==> config.mk <==
export PLATFORM = ihp-sg13g2
export DESIGN_NAME = hamming_counter_secded
export DESIGN_NICKNAME = d
export VERILOG_FILES = /design/src/rtl/hamming_pkg.sv /design/src/rtl/hamming_secded_dec.sv /design/src/rtl/hamming_counter_secded.sv
export SDC_FILE = /design/constraint.sdc
export NUM_CORES = 1
export LEC_CHECK = 0
export BUFFER_PORTS_ARGS = -buffer_cell sg13g2_buf_4
export CORE_ASPECT_RATIO = 0.5
export CORE_MARGIN = 25
export CORE_UTILIZATION = 45
export CTS_CLUSTER_DIAMETER = 120
export DETAILED_ROUTE_END_ITERATION = 10
export SETUP_SLACK_MARGIN = 0.5
export SYNTH_ARGS = -nofsm -noshare
export SYNTH_HDL_FRONTEND = slang
export SYNTH_SLANG_ARGS = --single-unit
==> constraint.sdc <==
create_clock -name clk -period 4.5 [get_ports clk]
set_input_delay 1.125 -clock clk [delete_from_list [all_inputs] [get_ports clk]]
set_output_delay 1.125 -clock clk [all_outputs]
set_load 0.02 [all_outputs]
==> src/rtl/hamming_pkg.sv <==
// Shared SEC-DED Hamming helpers: code sizing, encode, decode and classification.
package hamming_pkg;

    localparam int unsigned MAX_W = 64;
    localparam int unsigned MAX_R = 7;
    localparam int unsigned MAX_N = MAX_W + MAX_R;

    typedef enum logic [1:0] {CLEAN, SEC, DED} err_class_t;
    typedef enum logic {NORMAL, FAULT} state_t;

    typedef struct packed {
        logic [MAX_R-1:0] check;
        logic             ovp;
    } enc_t;

    typedef struct packed {
        logic [MAX_W-1:0] data;
        logic [MAX_R-1:0] syn;
        err_class_t       cls;
    } dec_t;

    // Smallest r with 2^r >= width + r + 1
    function automatic int unsigned hamming_r(input int unsigned width);
        int unsigned r;
        r = 0;
        for (int unsigned i = 1; i <= MAX_R; i++) begin
            if (r == 0 && (32'd1 << i) >= width + i + 1) r = i;
        end
        return r;
    endfunction

    function automatic logic is_pow2(input int unsigned v);
        return (v & (v - 1)) == 0;
    endfunction

    // Data is zero-extended to MAX_W; check bits above r stay zero.
    function automatic enc_t hamming_encode(input logic [MAX_W-1:0] data,
                                            input int unsigned width);
        enc_t        e;
        int unsigned n;
        int unsigned d;
        e = '0;
        d = 0;
        n = width + hamming_r(width);
        for (int unsigned pos = 1; pos <= MAX_N; pos++) begin
            if (pos <= n && !is_pow2(pos)) begin
                for (int unsigned i = 0; i < MAX_R; i++) begin
                    if (data[d[5:0]] && ((pos >> i) & 1) != 0)
                        e.check[i[2:0]] = ~e.check[i[2:0]];
                end
                d++;
            end
        end
        e.ovp = ^{data, e.check};
        return e;
    endfunction

    function automatic dec_t hamming_decode(input logic [MAX_W-1:0] data,
                                            input logic [MAX_R-1:0] check,
                                            input logic             ovp,
                                            input int unsigned      width);
        dec_t        r;
        enc_t        e;
        int unsigned n;
        int unsigned d;
        int unsigned s;
        logic        pm;
        e      = hamming_encode(data, width);
        r.data = data;
        r.syn  = e.check ^ check;
        pm     = ^{data, check, ovp};
        n      = width + hamming_r(width);
        s      = 32'(r.syn);
        d      = 0;
        // Flip the data bit sitting at the syndrome position; check-bit
        // positions and out-of-range syndromes leave the data alone.
        for (int unsigned pos = 1; pos <= MAX_N; pos++) begin
            if (pos <= n && !is_pow2(pos)) begin
                if (pm && pos == s) r.data[d[5:0]] = ~r.data[d[5:0]];
                d++;
            end
        end
        if (!pm)
            r.cls = (s == 0) ? CLEAN : DED;
        else
            r.cls = (s <= n) ? SEC : DED;
        return r;
    endfunction

endpackage

==> src/rtl/hamming_secded_dec.sv <==
// Combinational SEC-DED decoder for any Hamming-protected register.
module hamming_secded_dec
    import hamming_pkg::*;
#(
    parameter  int unsigned WIDTH = 16,
    localparam int unsigned R     = hamming_r(WIDTH)
) (
    input  logic [WIDTH-1:0] data,
    input  logic [R-1:0]     check,
    input  logic             ovp,
    output logic [WIDTH-1:0] corrected,
    output logic [R-1:0]     syndrome,
    output err_class_t       err_class
);

    logic [MAX_W-1:0] data_ext;
    logic [MAX_R-1:0] check_ext;
    dec_t             dec;
    logic             unused_dec;

    // Widen stored word to package width and run the decode function
    always_comb begin
        data_ext             = '0;
        data_ext[WIDTH-1:0]  = data;
        check_ext            = '0;
        check_ext[R-1:0]     = check;
        dec = hamming_decode(data_ext, check_ext, ovp, WIDTH);
    end

    assign corrected  = dec.data[WIDTH-1:0];
    assign syndrome   = dec.syn[R-1:0];
    assign err_class  = dec.cls;
    assign unused_dec = ^{dec.data, dec.syn};

endmodule

==> src/rtl/hamming_counter_secded.sv <==
// Up/down counter whose state is held as a SEC-DED protected codeword.
module hamming_counter_secded
    import hamming_pkg::*;
#(
    parameter  int unsigned WIDTH    = 16,
    parameter  bit          SCRUB    = 1'b1,
    parameter  int unsigned ERRCNT_W = 8,
    localparam int unsigned R        = hamming_r(WIDTH)
) (
    input  logic                clk,
    input  logic                rst,
    input  logic                enable,
    input  logic                up,
    input  logic                load,
    input  logic [WIDTH-1:0]    load_value,
    input  logic                clear_err,
    output logic [WIDTH-1:0]    counter,
    output logic                sec_err,
    output logic                ded_err,
    output logic [R-1:0]        syndrome,
    output logic [ERRCNT_W-1:0] err_count
);

    logic [WIDTH-1:0] data_q;
    logic [R-1:0]     check_q;
    logic             ovp_q;
    state_t           state_q;

    logic [WIDTH-1:0] corrected;
    logic [R-1:0]     syn_c;
    err_class_t       err_class;

    logic             write;
    logic [WIDTH-1:0] next_data;
    logic [MAX_W-1:0] next_ext;
    enc_t             next_enc;
    logic             unused_enc;
    logic             sec_now;

    hamming_secded_dec #(.WIDTH(WIDTH)) u_dec (
        .data      (data_q),
        .check     (check_q),
        .ovp       (ovp_q),
        .corrected (corrected),
        .syndrome  (syn_c),
        .err_class (err_class)
    );

    assign counter    = (state_q == FAULT) ? data_q : corrected;
    assign sec_now    = (state_q == NORMAL) && (err_class == SEC);
    assign unused_enc = ^next_enc.check;

    // Select the next stored value: load, count, scrub or hold
    always_comb begin
        write     = 1'b0;
        next_data = data_q;
        if (load) begin
            write     = 1'b1;
            next_data = load_value;
        end else if (state_q == NORMAL && err_class != DED) begin
            if (enable) begin
                write     = 1'b1;
                next_data = up ? corrected + 1'b1 : corrected - 1'b1;
            end else if (SCRUB && err_class == SEC) begin
                write     = 1'b1;
                next_data = corrected;
            end
        end
    end

    // Re-encode every write into a fresh, clean codeword
    always_comb begin
        next_ext            = '0;
        next_ext[WIDTH-1:0] = next_data;
        next_enc            = hamming_encode(next_ext, WIDTH);
    end

    // Protected storage
    always_ff @(posedge clk or posedge rst) begin
        if (rst) begin
            data_q  <= '0;
            check_q <= '0;
            ovp_q   <= 1'b0;
        end else if (write) begin
            data_q  <= next_data;
            check_q <= next_enc.check[R-1:0];
            ovp_q   <= next_enc.ovp;
        end
    end

    // Fault FSM with registered error status
    always_ff @(posedge clk or posedge rst) begin
        if (rst) begin
            state_q   <= NORMAL;
            ded_err   <= 1'b0;
            sec_err   <= 1'b0;
            syndrome  <= '0;
            err_count <= '0;
        end else begin
            case (state_q)
                NORMAL: begin
                    if (!load && err_class == DED) begin
                        state_q <= FAULT;
                        ded_err <= 1'b1;
                    end
                end
                FAULT: begin
                    if (load) begin
                        state_q <= NORMAL;
                        ded_err <= 1'b0;
                    end
                end
                default: state_q <= NORMAL;
            endcase
            if (state_q == NORMAL && err_class != CLEAN)
                syndrome <= syn_c;
            if (clear_err) begin
                sec_err   <= 1'b0;
                err_count <= '0;
            end else begin
                sec_err <= sec_now;
                if (sec_now && err_count != '1)
                    err_count <= err_count + 1'b1;
            end
        end
    end

endmodule

**Yosys cells after proc, flatten, opt, wreduce, memory -nomap -nowiden**

Index checks and enable logic that the tools add are counted.

- Register bits after elaboration: 38
- Bits in latches: 0
- Memory bits (writable): 0
- ROM bits: 0
- Input bits: 22
- Output and inout port bits: 31
- Logic and storage cells: 264
- Memories kept: 0

- Add/sub/neg operators: 3
- Multiply operators: 0
- Div/mod/pow operators: 0
- $lt $le $gt $ge: 1
- Equality and inequality tests: 22
- Shift operators: 0
- Muxes and demuxes: 116
- Bitwise logic cells: 86
- Reductions and logical operators: 28

Operator list:

| kind | count |
|---|---|
| 1-bit 2-to-1 mux | 103 |
| 16-bit 2-to-1 mux | 6 |
| 1-bit inverter | 85 |
| 72-bit XOR reduction | 1 |
| 71-bit XOR reduction | 1 |
| 4-bit by 7-bit == test with 1-bit output, first input constant | 7 |
| 5-bit by 7-bit == test with 1-bit output, first input constant | 5 |
| 3-bit by 7-bit == test with 1-bit output, first input constant | 3 |
| 1-bit logical AND | 21 |
| 16-bit by 1-bit adder with 16-bit output, second input constant | 1 |
| 8-bit 2-to-1 mux | 2 |
| 16-bit by 1-bit subtractor with 16-bit output, second input constant | 1 |
| 8-bit by 1-bit adder with 8-bit output, second input constant | 1 |
| 8-bit inequality test, second input constant | 1 |
| 2-bit by 7-bit == test with 1-bit output, first input constant | 1 |
| 7-bit by 5-bit <= comparator with 1-bit output, second input constant | 1 |
| 7-bit zero test | 1 |
| 2-bit 2-to-1 mux | 3 |
| 5-bit XOR | 1 |
| 2-bit inequality test, second input constant | 2 |
| 1-bit one-hot mux with 2 select lines | 2 |
| 2-bit nonzero test | 2 |
| 2-bit by 1-bit == test with 1-bit output, second input constant | 1 |
| 2-bit == test, second input constant | 1 |
| 3 further kinds | 3 |

**Depth between registers and ports, before layout**

Gate-level depths: netlist of the first run.

- Depth after elaboration: 48
- Gate-level depth with buffers: 23
- Mapped depth without buffers: 18

**By module**

Synthesis of the first run repeated with hierarchy kept, for this count alone.

- Cells, all modules: 446
- Area, all modules: 6455.3 µm²

By module, submodules not included:

| module | times used | cells each | area each (µm²) | seq. area each (µm²) |
|---|---|---|---|---|
| hamming_counter_secded | 1 | 343 | 5118.1 | 1861.6 |
| hamming_secded_dec | 1 | 103 | 1337.2 | 0.0 |

**Least setup slack after synthesis of the first run**

OpenSTA, ideal clock, no wires.

- Path type: reg-to-output
- Start: reg data_q[8]
- End: out counter[11]
- Arrival: 2.391 ns
- Setup slack: 0.984 ns
- Stages on the path, launching flop included: 15
- Buffers on the path: 4
- Path through: dfrbpq_1 buf_16 xnor2_1 xnor2_1 xnor2_1 xor2_1 xnor2_1 mux2_1 a21oi_1 or2_1 buf_1 buf_1 buf_1 nor2_1 xor2_1

- Cells in the longest elaborated chain, start to end: 14
- Elaborated cells on any way between the ends: 29
- Those cells by class: eq/ne: 1; mux: 15; bitwise: 11; reduce/logical: 2

RTL lines:

| element | line | text |
|---|---|---|
| start, declared | hamming_counter_secded.sv:24 | `logic [WIDTH-1:0] data_q;` |
| start signal, assigned | hamming_counter_secded.sv:85 | `data_q <= next_data;` |
| 1-bit 2-to-1 mux | hamming_pkg.sv:48 | `if (data[d[5:0]] && ((pos >> i) & 1) != 0)` |
| 1-bit inverter | hamming_pkg.sv:49 | `e.check[i[2:0]] = ~e.check[i[2:0]];` |
| 1-bit 2-to-1 mux | hamming_pkg.sv:48 |  |
| 1-bit inverter | hamming_pkg.sv:49 |  |
| 1-bit 2-to-1 mux | hamming_pkg.sv:48 |  |
| 1-bit inverter | hamming_pkg.sv:49 |  |
| 1-bit 2-to-1 mux | hamming_pkg.sv:48 |  |
| 1-bit inverter | hamming_pkg.sv:49 |  |
| 1-bit 2-to-1 mux | hamming_pkg.sv:48 |  |
| 5-bit XOR | hamming_pkg.sv:70 | `r.syn = e.check ^ check;` |
| 5-bit by 7-bit == test with 1-bit output | hamming_pkg.sv:79 | `if (pm && pos == s) r.data[d[5:0]] = ~r.data[d[5:0]];` |
| 1-bit logical AND * | hamming_pkg.sv:79 |  |
| 1-bit 2-to-1 mux * | hamming_pkg.sv:79 |  |
| 16-bit 2-to-1 mux * | hamming_counter_secded.sv:49 | `assign counter = (state_q == FAULT) ? data_q : corrected;` |
| end, declared | hamming_counter_secded.sv:17 | `output logic [WIDTH-1:0] counter,` |

Every way passes the cells marked *; elsewhere a longest branch is shown, timed or not.

**Worst setup path in the final report of the first run**

- Start: reg data_q[9]
- End: reg ovp_q

- Cells in the longest elaborated chain, start to end: 36
- Elaborated cells on any way between the ends: 161
- Those cells by class: add/sub: 2; order compare: 1; eq/ne: 18; mux: 77; bitwise: 43; reduce/logical: 20

RTL lines:

| element | line | text |
|---|---|---|
| 1-bit 2-to-1 mux | hamming_pkg.sv:48 |  |
| 1-bit inverter | hamming_pkg.sv:49 |  |
| 1-bit 2-to-1 mux | hamming_pkg.sv:48 |  |
| 1-bit inverter | hamming_pkg.sv:49 |  |
| 1-bit 2-to-1 mux | hamming_pkg.sv:48 |  |
| 1-bit inverter | hamming_pkg.sv:49 |  |
| 1-bit 2-to-1 mux | hamming_pkg.sv:48 |  |
| 5-bit XOR | hamming_pkg.sv:70 |  |
| [20 not listed] | -- |  |
| 1-bit 2-to-1 mux | hamming_pkg.sv:48 |  |
| 1-bit inverter | hamming_pkg.sv:49 |  |
| 1-bit 2-to-1 mux | hamming_pkg.sv:48 |  |
| 1-bit inverter | hamming_pkg.sv:49 |  |
| 1-bit 2-to-1 mux | hamming_pkg.sv:48 |  |
| 1-bit inverter | hamming_pkg.sv:49 |  |
| 1-bit 2-to-1 mux | hamming_pkg.sv:48 |  |
| 71-bit XOR reduction | hamming_pkg.sv:54 | `e.ovp = ^{data, e.check};` |
| end signal, assigned | hamming_counter_secded.sv:87 | `ovp_q <= next_enc.ovp;` |
| end, declared | hamming_counter_secded.sv:26 | `logic ovp_q;` |

Parallel ways exist; a longest one is shown, timed or not.
A chain may end at the register's enable or synchronous reset.

==> flow_summary_export.csv, run 1 <==
group,metric,value,unit
yosys,synth.distinct_cells,32,
timing,drv_fanout,0,
timing,worst_pin_slew,415,ps
layout,final_cells,677,
cts,clk_pin_slew_worst_paths,30,ps
layout,fin_util,52.5,%
layout,nets,699,
timing,min_period_over_period,84.7,%
timing,slew_viol_final,0,
routing,wl_metal4,722,µm
place,place.gp.congestion,0.503,
yosys,synth.top_cell.area_share,24.2,%
yosys,synth_compound_area_share,13.3,%
cts,insertion_delay,180,ps
cts,htree_levels,3,
worst_setup_path,critPathArrivalTime,3870,ps
yosys,synth_ff_type,"dfrbpq_1",
global_route,grt_max_degree,9,
worst_setup_path,path_delay_family,"XOR/XNOR gates",
worst_setup_path,worstSetupStartpointType,"flip-flop",
layout,area_growth_syn_to_layout,14.3,%
worst_setup_path,cp.buffers_inverters,1,
timing,fin_skew,5.83,ps
timing,setup_viol,0,
timing,slew_headroom,83.4,%
yosys,synth-seq-cells,38,
place,hpwl,16.0,mm
layout,layout-drive-gt1-share,11.2,%
cts,cts_hold_buf,0,
place,port_buffers,52,
yosys,yosys.area.top_type,"dfrbpq_1",
routing,wl_metal3,10.1,mm
yosys,synth_commonest_cells,"xnor2_1 (83), nor2_1 (66), nand2_1 (47)",
worst_setup_path,criticalPathCategory,"reg2reg",
yosys,synth.area.mux_share,4.06,%
routing,dr.pass1.iters,4,
cts,cts_made_buffers,9,
status,outcome,"finished clean",
global_route,track_usage,7.99,%
yosys,ys_top_cells_by_area,"dfrbpq_1 (24%), xnor2_1 (16%), nor2_1 (6.2%)",
routing,wire_per_inst,29.4,µm
floorplanning,die_area,33400,µm²
floorplanning,die_y,142,µm
worst_setup_path,crit_chain,"xnor2_1 > xnor2_1 > xor2_1 > nand3_1 > a21o_1 > a21oi_1 > nand4_1 > a221oi_1 > buf_2 > and3_1 > a22oi_1 > nand4_1 > nand4_1 > xor2_1 > xnor2_1 > xnor2_1 > xnor2_1 > xnor2_1 > o21ai_1",
timing,min_period,3810,ps
yosys,syn_inst,590,
yosys,synth_most_common_cell,"xnor2_1",
routing,drt_iter0_drc,300,
run,maxCapViolations,0,
worst_setup_path,worst-path-max-fanout,8,
yosys,syn-num-nets,612,
worst_setup_path,cp.required,4550,ps
routing,vias,4422,
floorplanning,die_w,235,µm
floorplanning,start_util,46.0,%
global_route,gr-total-overflow,0,
floorplanning,ios,53,
global_route,grt_pass1_wl,30.2,mm
routing,viasPerCell,6.53,
place,post-place-cells,637,
routing,wl_metal2,9.06,mm
global_route,grt_pass1_vias,4425,
timing,rsz0062_at_grt,"true",
floorplanning,rows,24,
floorplanning,core,16700,µm²
layout,diodes,0,
routing,routed_wl,19.9,mm
yosys,netlist_area,7680,µm²
yosys,synth-simple-area-share,30.2,%
yosys,synth_xor_area_share,21.5,%
routing,drt.antenna.violating_nets,0,
timing,setup-tns-final,0,ps
worst_setup_path,max_stage_delay,350,ps
cts,clockBufferDepth,2,
global_route,antenna_found_initial,0,
timing,hold_violations,0,
cts,cts_tree,"built",
cts,cts_sinks,38,
yosys,seq_area_frac_synth,24.2,%
worst_setup_path,crit_top_cell,"xnor2_1",
timing,fmax,262,MHz
yosys,synth_area_per_cell,13.0,µm²
yosys,yosys_warnings,1,
worst_setup_path,cp-end-kind,"flip-flop",
routing,drc,0,
worst_hold_path,hold_path_class,"reg2reg",
worst_setup_path,slowest_stage,"xor2_1",
yosys,synth_comb_area_leader,"simple AND/OR/NAND/NOR gates",
cts,cts_root_buf,"buf_8",
floorplanning,tap-cell-count,0,
flip-flops by register name, summed over array words and instances (netlist names):
name	count
data_q	16
err_count	8
check_q	5
syndrome	5
ded_err	1
ovp_q	1
sec_err	1
state_q	1
routing by layer:
layer | vias up | part of all wire, % | track usage, %
Metal1 | 2230 | - | -
Metal2 | 2057 | 45 | 17.4
Metal3 | 129 | 51 | 14.7
Metal4 | 6 | 3.6 | 0.0809
Metal5 | - | 0.26 | 0
through the flow:
stage,hold WS [ps],area (µm²),worst slack [ps]
global route,306,8780,394
global placement,288,8310,569
detailed placement,290,8310,483
CTS,298,8560,561
floorplan,270,7680,984
finish,296,8780,687
placed cells by master (no fill, tap or decap), drive strengths merged:
| cell type | instances |
|---|---|
| xor2 | 31 |
| dfrbpq | 38 |
| nor2 | 66 |
| buf | 130 |
| or2 | 4 |
| inv | 20 |
| nor2b | 7 |
| nor3 | 24 |
| and4 | 8 |
| or3 | 3 |
| nand2b | 16 |
| a22oi | 19 |
| o21ai | 30 |
| a21o | 11 |
| and2 | 10 |
| or4 | 2 |
| nand3b | 7 |
| and3 | 5 |
| nand4 | 13 |
| a21oi | 33 |
| a221oi | 7 |
| nor4 | 17 |
| mux2 | 17 |
| nand3 | 29 |
| xnor2 | 83 |
| nand2 | 47 |
kinds of logic after synthesis:
group | after synthesis
simple gates | 258
buf+inv | 63
flops | 38
compound gates | 100
mux | 17
xor+xnor | 114
worst min-delay path: stages, from the launching register on:
cell	delay, ps
dfrbpq_1	180
nand2_1	40
o21ai_1	40
final cells by class:
type / instances / area [µm²]
repair buffers: 121 / 1290
flip-flops and latches: 38 / 1860
inverters: 18 / 98.0
clock inverters: 2 / 10.9
fillers: 1018 / 7940
clock buffers: 9 / 212
multi-input cells: 489 / 5310
repair_timing:
item / 4_1_cts / 5_1_grt
setup buffers: 3 / 26
setup endpoints to repair: 1 / 9
pin swaps: 1 / 13
gates resized for setup: 0 / 1
final timing paths:
path                       slack, ps                    from  cells past startpoint                       to
hold reg to reg                  300  check_q[4]$_DFFE_PP0P_                      2   check_q[4]$_DFFE_PP0P_
max in group asynchronous       2310                     rst                      6   data_q[13]$_DFFE_PP0P_
min in group asynchronous       1220                     rst                      2  syndrome[4]$_DFFE_PP0P_
setup reg to reg                 690   data_q[9]$_DFFE_PP0P_                     19        ovp_q$_DFFE_PP0P_
hold / removal                   300  check_q[4]$_DFFE_PP0P_                      2   check_q[4]$_DFFE_PP0P_
setup / recovery                 690   data_q[9]$_DFFE_PP0P_                     19        ovp_q$_DFFE_PP0P_
Power of run 1 is left out: the tool's default activity adds up to more than one toggle a clock period on the data nets, which glitch-free logic cannot reach.
==> run 2: changes to the inputs <==
Clock period 4.5 ns to 3.8 ns, I/O delays scaled along.
==> flow_summary_export.csv, run 2 (synthesis gave the netlist of run 1 again) <==
group,metric,value,unit
global_route,grt_pass1_vias,4670,
global_route,gr-usage-metal2,18.3,%
floorplanning,start_util,46.0,%
layout,final_area,9700,µm²
status,outcome,"finished clean",
worst_setup_path,worstSetupStartpointType,"flip-flop",
cts,cts_root_buf,"buf_8",
place,port_buffers,52,
timing,hold_violations,0,
timing,setup_viol,0,
cts,cts_tree,"built",
floorplanning,die_area,33400,µm²
routing,routed_wl,21.9,mm
floorplanning,core,16700,µm²
worst_setup_path,cp.required,3850,ps
layout,area_growth_syn_to_layout,26.3,%
global_route,grt_util_metal4,0.0270,%
cts,htree_levels,3,
layout,final_cells,777,
timing,min_period,3370,ps
place,hpwl,17.1,mm
global_route,use_metal3,15.6,%
cts,insertion_delay,180,ps
run,maxCapViolations,0,
worst_setup_path,r2r-start,"data_q[15]$_DFFE_PP0P_",
timing,fin_skew,8.55,ps
worst_setup_path,cp-end-kind,"flip-flop",
routing,drt_iter0_drc,390,
layout,largest-register,"data_q",
place,post-place-cells,671,
cts,clk_pin_slew_worst_paths,30,ps
layout,fin_util,58.0,%
layout,n_fill_cell,968,
global_route,antenna_found_initial,0,
routing,wire_per_inst,28.1,µm
timing,setup-tns-final,0,ps
layout,layout-drive-gt1-share,17.0,%
floorplanning,rows,24,
cts,cts_made_buffers,9,
timing,rsz0062_at_grt,"true",
floorplanning,die_y,142,µm
timing,slew_headroom,86.0,%
worst_setup_path,worst-path-max-fanout,4,
global_route,grt_most_used_layer,"Metal2",
cts,cts_hold_buf,0,
layout,largest_register_ffs,16,
place,placed_cell_area,8560,µm²
layout,diodes,0,
floorplanning,die_w,235,µm
worst_hold_path,worstHoldStart,"check_q[4]$_DFFE_PP0P_",
global_route,gr-total-overflow,0,
layout,final_cell_mix,"buf_1 (137), xnor2_1 (83), nor2_1 (63)",
global_route,track_usage,8.42,%
worst_hold_path,worstHoldPathCells,2,
worst_setup_path,criticalPathCategory,"reg2reg",
place,place.gp.congestion,0.526,
timing,min_period_over_period,88.7,%
routing,viasPerCell,6.36,
timing,drv_fanout,0,
worst_hold_path,holdPathEnd,"check_q[4]$_DFFE_PP0P_",
timing,fmax,297,MHz
routing,vias,4940,
floorplanning,tap-cell-count,0,
worst_hold_path,hold_path_class,"reg2reg",
floorplanning,ios,53,
global_route,grt_max_degree,9,
worst_setup_path,r2r_cells,21,
worst_setup_path,rr_endpoint,"ovp_q$_DFFE_PP0P_",
global_route,grt_pass1_wl,32.0,mm
timing,slew_viol_final,0,
routing,drt.antenna.violating_nets,0,
layout,top_regs,"data_q (16), err_count (8)",
worst_setup_path,r2r_setup_slack,430,ps
cts,cts_sinks,38,
cts,clockBufferDepth,2,
timing,worst_pin_slew,351,ps
layout,nets,794,
routing,dr.pass1.iters,4,
routing,drc,0,
worst_setup_path,critPathArrivalTime,3420,ps
layout,final_common_cell,"buf_1",
-- run 2: cell types whose count changed in the layout (fill, tap and decap cells not counted), moves of 5 or more --
| cell | before | now |
|---|---|---|
| buf_1 | 59 | 137 |
| buf_2 | 9 | 27 |
| dfrbpq_1 | 38 | 31 |
| dfrbpq_2 | 0 | 7 |
| a21oi_1 | 32 | 26 |
| a21oi_2 | 1 | 7 |
| buf_4 | 52 | 57 |
| nand2_1 | 47 | 42 |
| nand2_2 | 0 | 5 |
-- run 2: how the worst max path moves through the flow --
stage                                start                      to  cells past startpoint
floorplan            data_q[8]$_DFFE_PP0P_       ovp_q$_DFFE_PP0P_                     20
global placement     data_q[8]$_DFFE_PP0P_  check_q[2]$_DFFE_PP0P_                     20
detailed placement  data_q[15]$_DFFE_PP0P_       ovp_q$_DFFE_PP0P_                     19
CTS                  data_q[8]$_DFFE_PP0P_       ovp_q$_DFFE_PP0P_                     23
global route        data_q[11]$_DFFE_PP0P_  check_q[0]$_DFFE_PP0P_                     21
finish              data_q[15]$_DFFE_PP0P_       ovp_q$_DFFE_PP0P_                     21
-- run 2: worst max-delay path: stages, from the launching register on --
cell	delay [ps]
dfrbpq_2	220
xor2_1	180
xnor2_1	170
xnor2_1	150
xor2_1	180
buf_1	110
mux2_2	210
o21ai_1	110
buf_2	120
xor2_1	190
mux2_1	220
xor2_1	110
a221oi_1	200
xnor2_1	140
buf_2	120
xnor2_1	140
xnor2_1	140
xnor2_1	120
xnor2_1	130
xnor2_1	120
xnor2_1	110
o21ai_1	60
-- run 2: what timing repair did --
item / in CTS / in global routing
endpoints found under the setup margin: 13 / 19
setup buffers: 31 / 59
gates resized for setup: 9 / 38
pin swaps: 23 / 56
-- run 2: routing by layer --
metal	routed length, µm	part of all wire, %	vias up
Metal4	1190	5.5	7
Metal1	-	-	2424
Metal2	9730	44	2280
Metal3	10900	50	229
Metal5	46	0.21	-
-- run 2: final cells by class --
class / instances / area [µm²] / area share [%]
multi-input cells: 489 / 5440 / 56.1
repair buffers: 216 / 2030 / 20.9
flip-flops and latches: 38 / 1870 / 19.3
clock buffers: 14 / 249 / 2.56
inverters: 18 / 98.0 / 1.01
clock inverters: 2 / 10.9 / 0.112
-- run 2: metrics by stage --
stage / setup WS (ps) / hold slack (ps)
after floorplan: 399 / 270
after global placement: 188 / 283
after detailed placement: 155 / 290
after CTS: 425 / 297
after global routing: 277 / 317
final: 431 / 293
Power of run 2 is left out for the same reason.
==> run 3: changes to the inputs <==
Settings changed: CORE_UTILIZATION 45 to 55, PLACE_DENSITY set to 0.75.
==> flow_summary_export.csv, run 3 (synthesis gave the netlist of run 1 again) <==
group,metric,value,unit
status,outcome,"finished clean",
routing,wl_metal3,10.9,mm
global_route,gr-total-overflow,0,
worst_setup_path,worst-path-max-fanout,6,
timing,min_period_over_period,92.5,%
cts,clk_pin_slew_worst_paths,30,ps
floorplanning,core,13200,µm²
cts,cts_made_buffers,9,
timing,min_period,3510,ps
worst_setup_path,r2r-start,"data_q[15]$_DFFE_PP0P_",
cts,insertion_delay,180,ps
layout,area_growth_syn_to_layout,29.1,%
layout,nets,822,
routing,wl_metal4,1.74,mm
global_route,grt_pass1_wl,32.4,mm
layout,final_area,9920,µm²
routing,wl_metal2,9.63,mm
layout,final_cell_mix,"buf_1 (158), xnor2_1 (83), nor2_1 (61)",
floorplanning,ios,53,
routing,drc,0,
global_route,antenna_found_initial,0,
place,place.gp.congestion,0.530,
routing,drt_iter0_drc,597,
run,maxCapViolations,0,
layout,diodes,0,
place,hpwl,16.6,mm
floorplanning,die_y,134,µm
routing,dr.pass1.iters,5,
worst_hold_path,hold_path_class,"reg2reg",
floorplanning,die_area,29000,µm²
worst_setup_path,worstSetupStartpointType,"flip-flop",
layout,n_fill_cell,633,
cts,cts_tree,"built",
timing,rsz0062_at_grt,"true",
worst_setup_path,r2r_cells,20,
worst_setup_path,startpoint,"data_q[15]$_DFFE_PP0P_",
worst_setup_path,crit_path_end,"ovp_q$_DFFE_PP0P_",
timing,setup-tns-final,0,ps
layout,largest-register,"data_q",
timing,hold_violations,0,
floorplanning,tap-cell-count,0,
global_route,grt_max_degree,9,
worst_setup_path,cp.required,3830,ps
routing,vias,5222,
routing,viasPerCell,6.49,
routing,drt.antenna.violating_nets,0,
timing,setup_viol,0,
timing,slew_viol_final,0,
layout,layout-drive-gt1-share,17.0,%
routing,topRoutingLayerUsed,"Metal5",
timing,fin_skew,4.33,ps
routing,wire_per_inst,27.8,µm
worst_setup_path,criticalPathCategory,"reg2reg",
layout,seq_area,1870,µm²
timing,slew_headroom,87.3,%
global_route,track_usage,9.70,%
timing,worst_pin_slew,320,ps
global_route,grt_pass1_vias,4792,
layout,largest_register_ffs,16,
cts,cts_sinks,38,
worst_setup_path,r2r_setup_slack,290,ps
place,placed_cell_area,8570,µm²
layout,final_common_cell,"buf_1",
cts,clockBufferDepth,2,
worst_setup_path,rr_endpoint,"ovp_q$_DFFE_PP0P_",
floorplanning,start_util,58.1,%
worst_setup_path,cp-end-kind,"flip-flop",
worst_setup_path,critPathArrivalTime,3550,ps
floorplanning,die_w,217,µm
timing,drv_fanout,0,
layout,multiInputGateArea,5410,µm²
layout,top_regs,"data_q (16), err_count (8)",
timing,fmax,285,MHz
place,port_buffers,52,
floorplanning,rows,21,
cts,htree_levels,3,
routing,routed_wl,22.4,mm
cts,cts_root_buf,"buf_8",
[run 3: repair_timing]
| action | CTS | global route |
|---|---|---|
| setup endpoints to repair | 15 | 16 |
| pin swaps | 35 | 60 |
| hold buffers | 0 | 0 |
| setup buffers | 49 | 68 |
| endpoints found under the hold margin | 0 | 0 |
| resized for setup | 13 | 43 |
[run 3: layer usage]
metal / GRT usage, % / vias up
Metal5: 0 / -
Metal4: 0.154 / 15
Metal3: 17.4 / 333
Metal2: 21.7 / 2392
Metal1: - / 2482
[run 3: area by class of cell]
type / instances / share of cell area (%)
multi-input cells: 489 / 54.5
repair buffers: 244 / 23.0
flip-flops and latches: 38 / 18.9
clock buffers: 14 / 2.51
inverters: 18 / 0.987
clock inverters: 2 / 0.110
[run 3: critical path, stage by stage (launching register included)]
cell and delay (ps):
dfrbpq_2 200, xor2_1 140, xnor2_1 200, xnor2_1 200, xor2_1 170, buf_4 140, mux2_2 200, o21ai_1 100
buf_2 120, xnor2_1 100, nor4_2 260, and3_2 230, a22oi_1 150, nand4_1 80, nand4_1 170, xor2_1 200
xnor2_1 160, xnor2_1 170, xnor2_1 170, xnor2_1 110, o21ai_1 110
[run 3: how the worst min path moves through the flow]
stage | slack [ps] | endpoint | from | cells after the start
floorplan | 270 | ovp_q$_DFFE_PP0P_ | ovp_q$_DFFE_PP0P_ | 2
global placement | 280 | check_q[3]$_DFFE_PP0P_ | check_q[3]$_DFFE_PP0P_ | 2
detailed placement | 280 | check_q[3]$_DFFE_PP0P_ | check_q[3]$_DFFE_PP0P_ | 2
CTS | 290 | check_q[3]$_DFFE_PP0P_ | check_q[3]$_DFFE_PP0P_ | 2
global route | 310 | check_q[4]$_DFFE_PP0P_ | check_q[4]$_DFFE_PP0P_ | 2
finish | 290 | check_q[3]$_DFFE_PP0P_ | check_q[3]$_DFFE_PP0P_ | 2
[run 3: stage by stage]
step	utilization, %	std cells	worst slack (ps)	hold WS, ps
after global placement	64.8	672	193	281
after CTS	69.9	737	506	292
final	75.1	805	286	293
after floorplan	-	590	399	270
after global routing	75.1	805	110	310
after detailed placement	64.8	672	91.0	284
Power of run 3 is left out for the same reason.
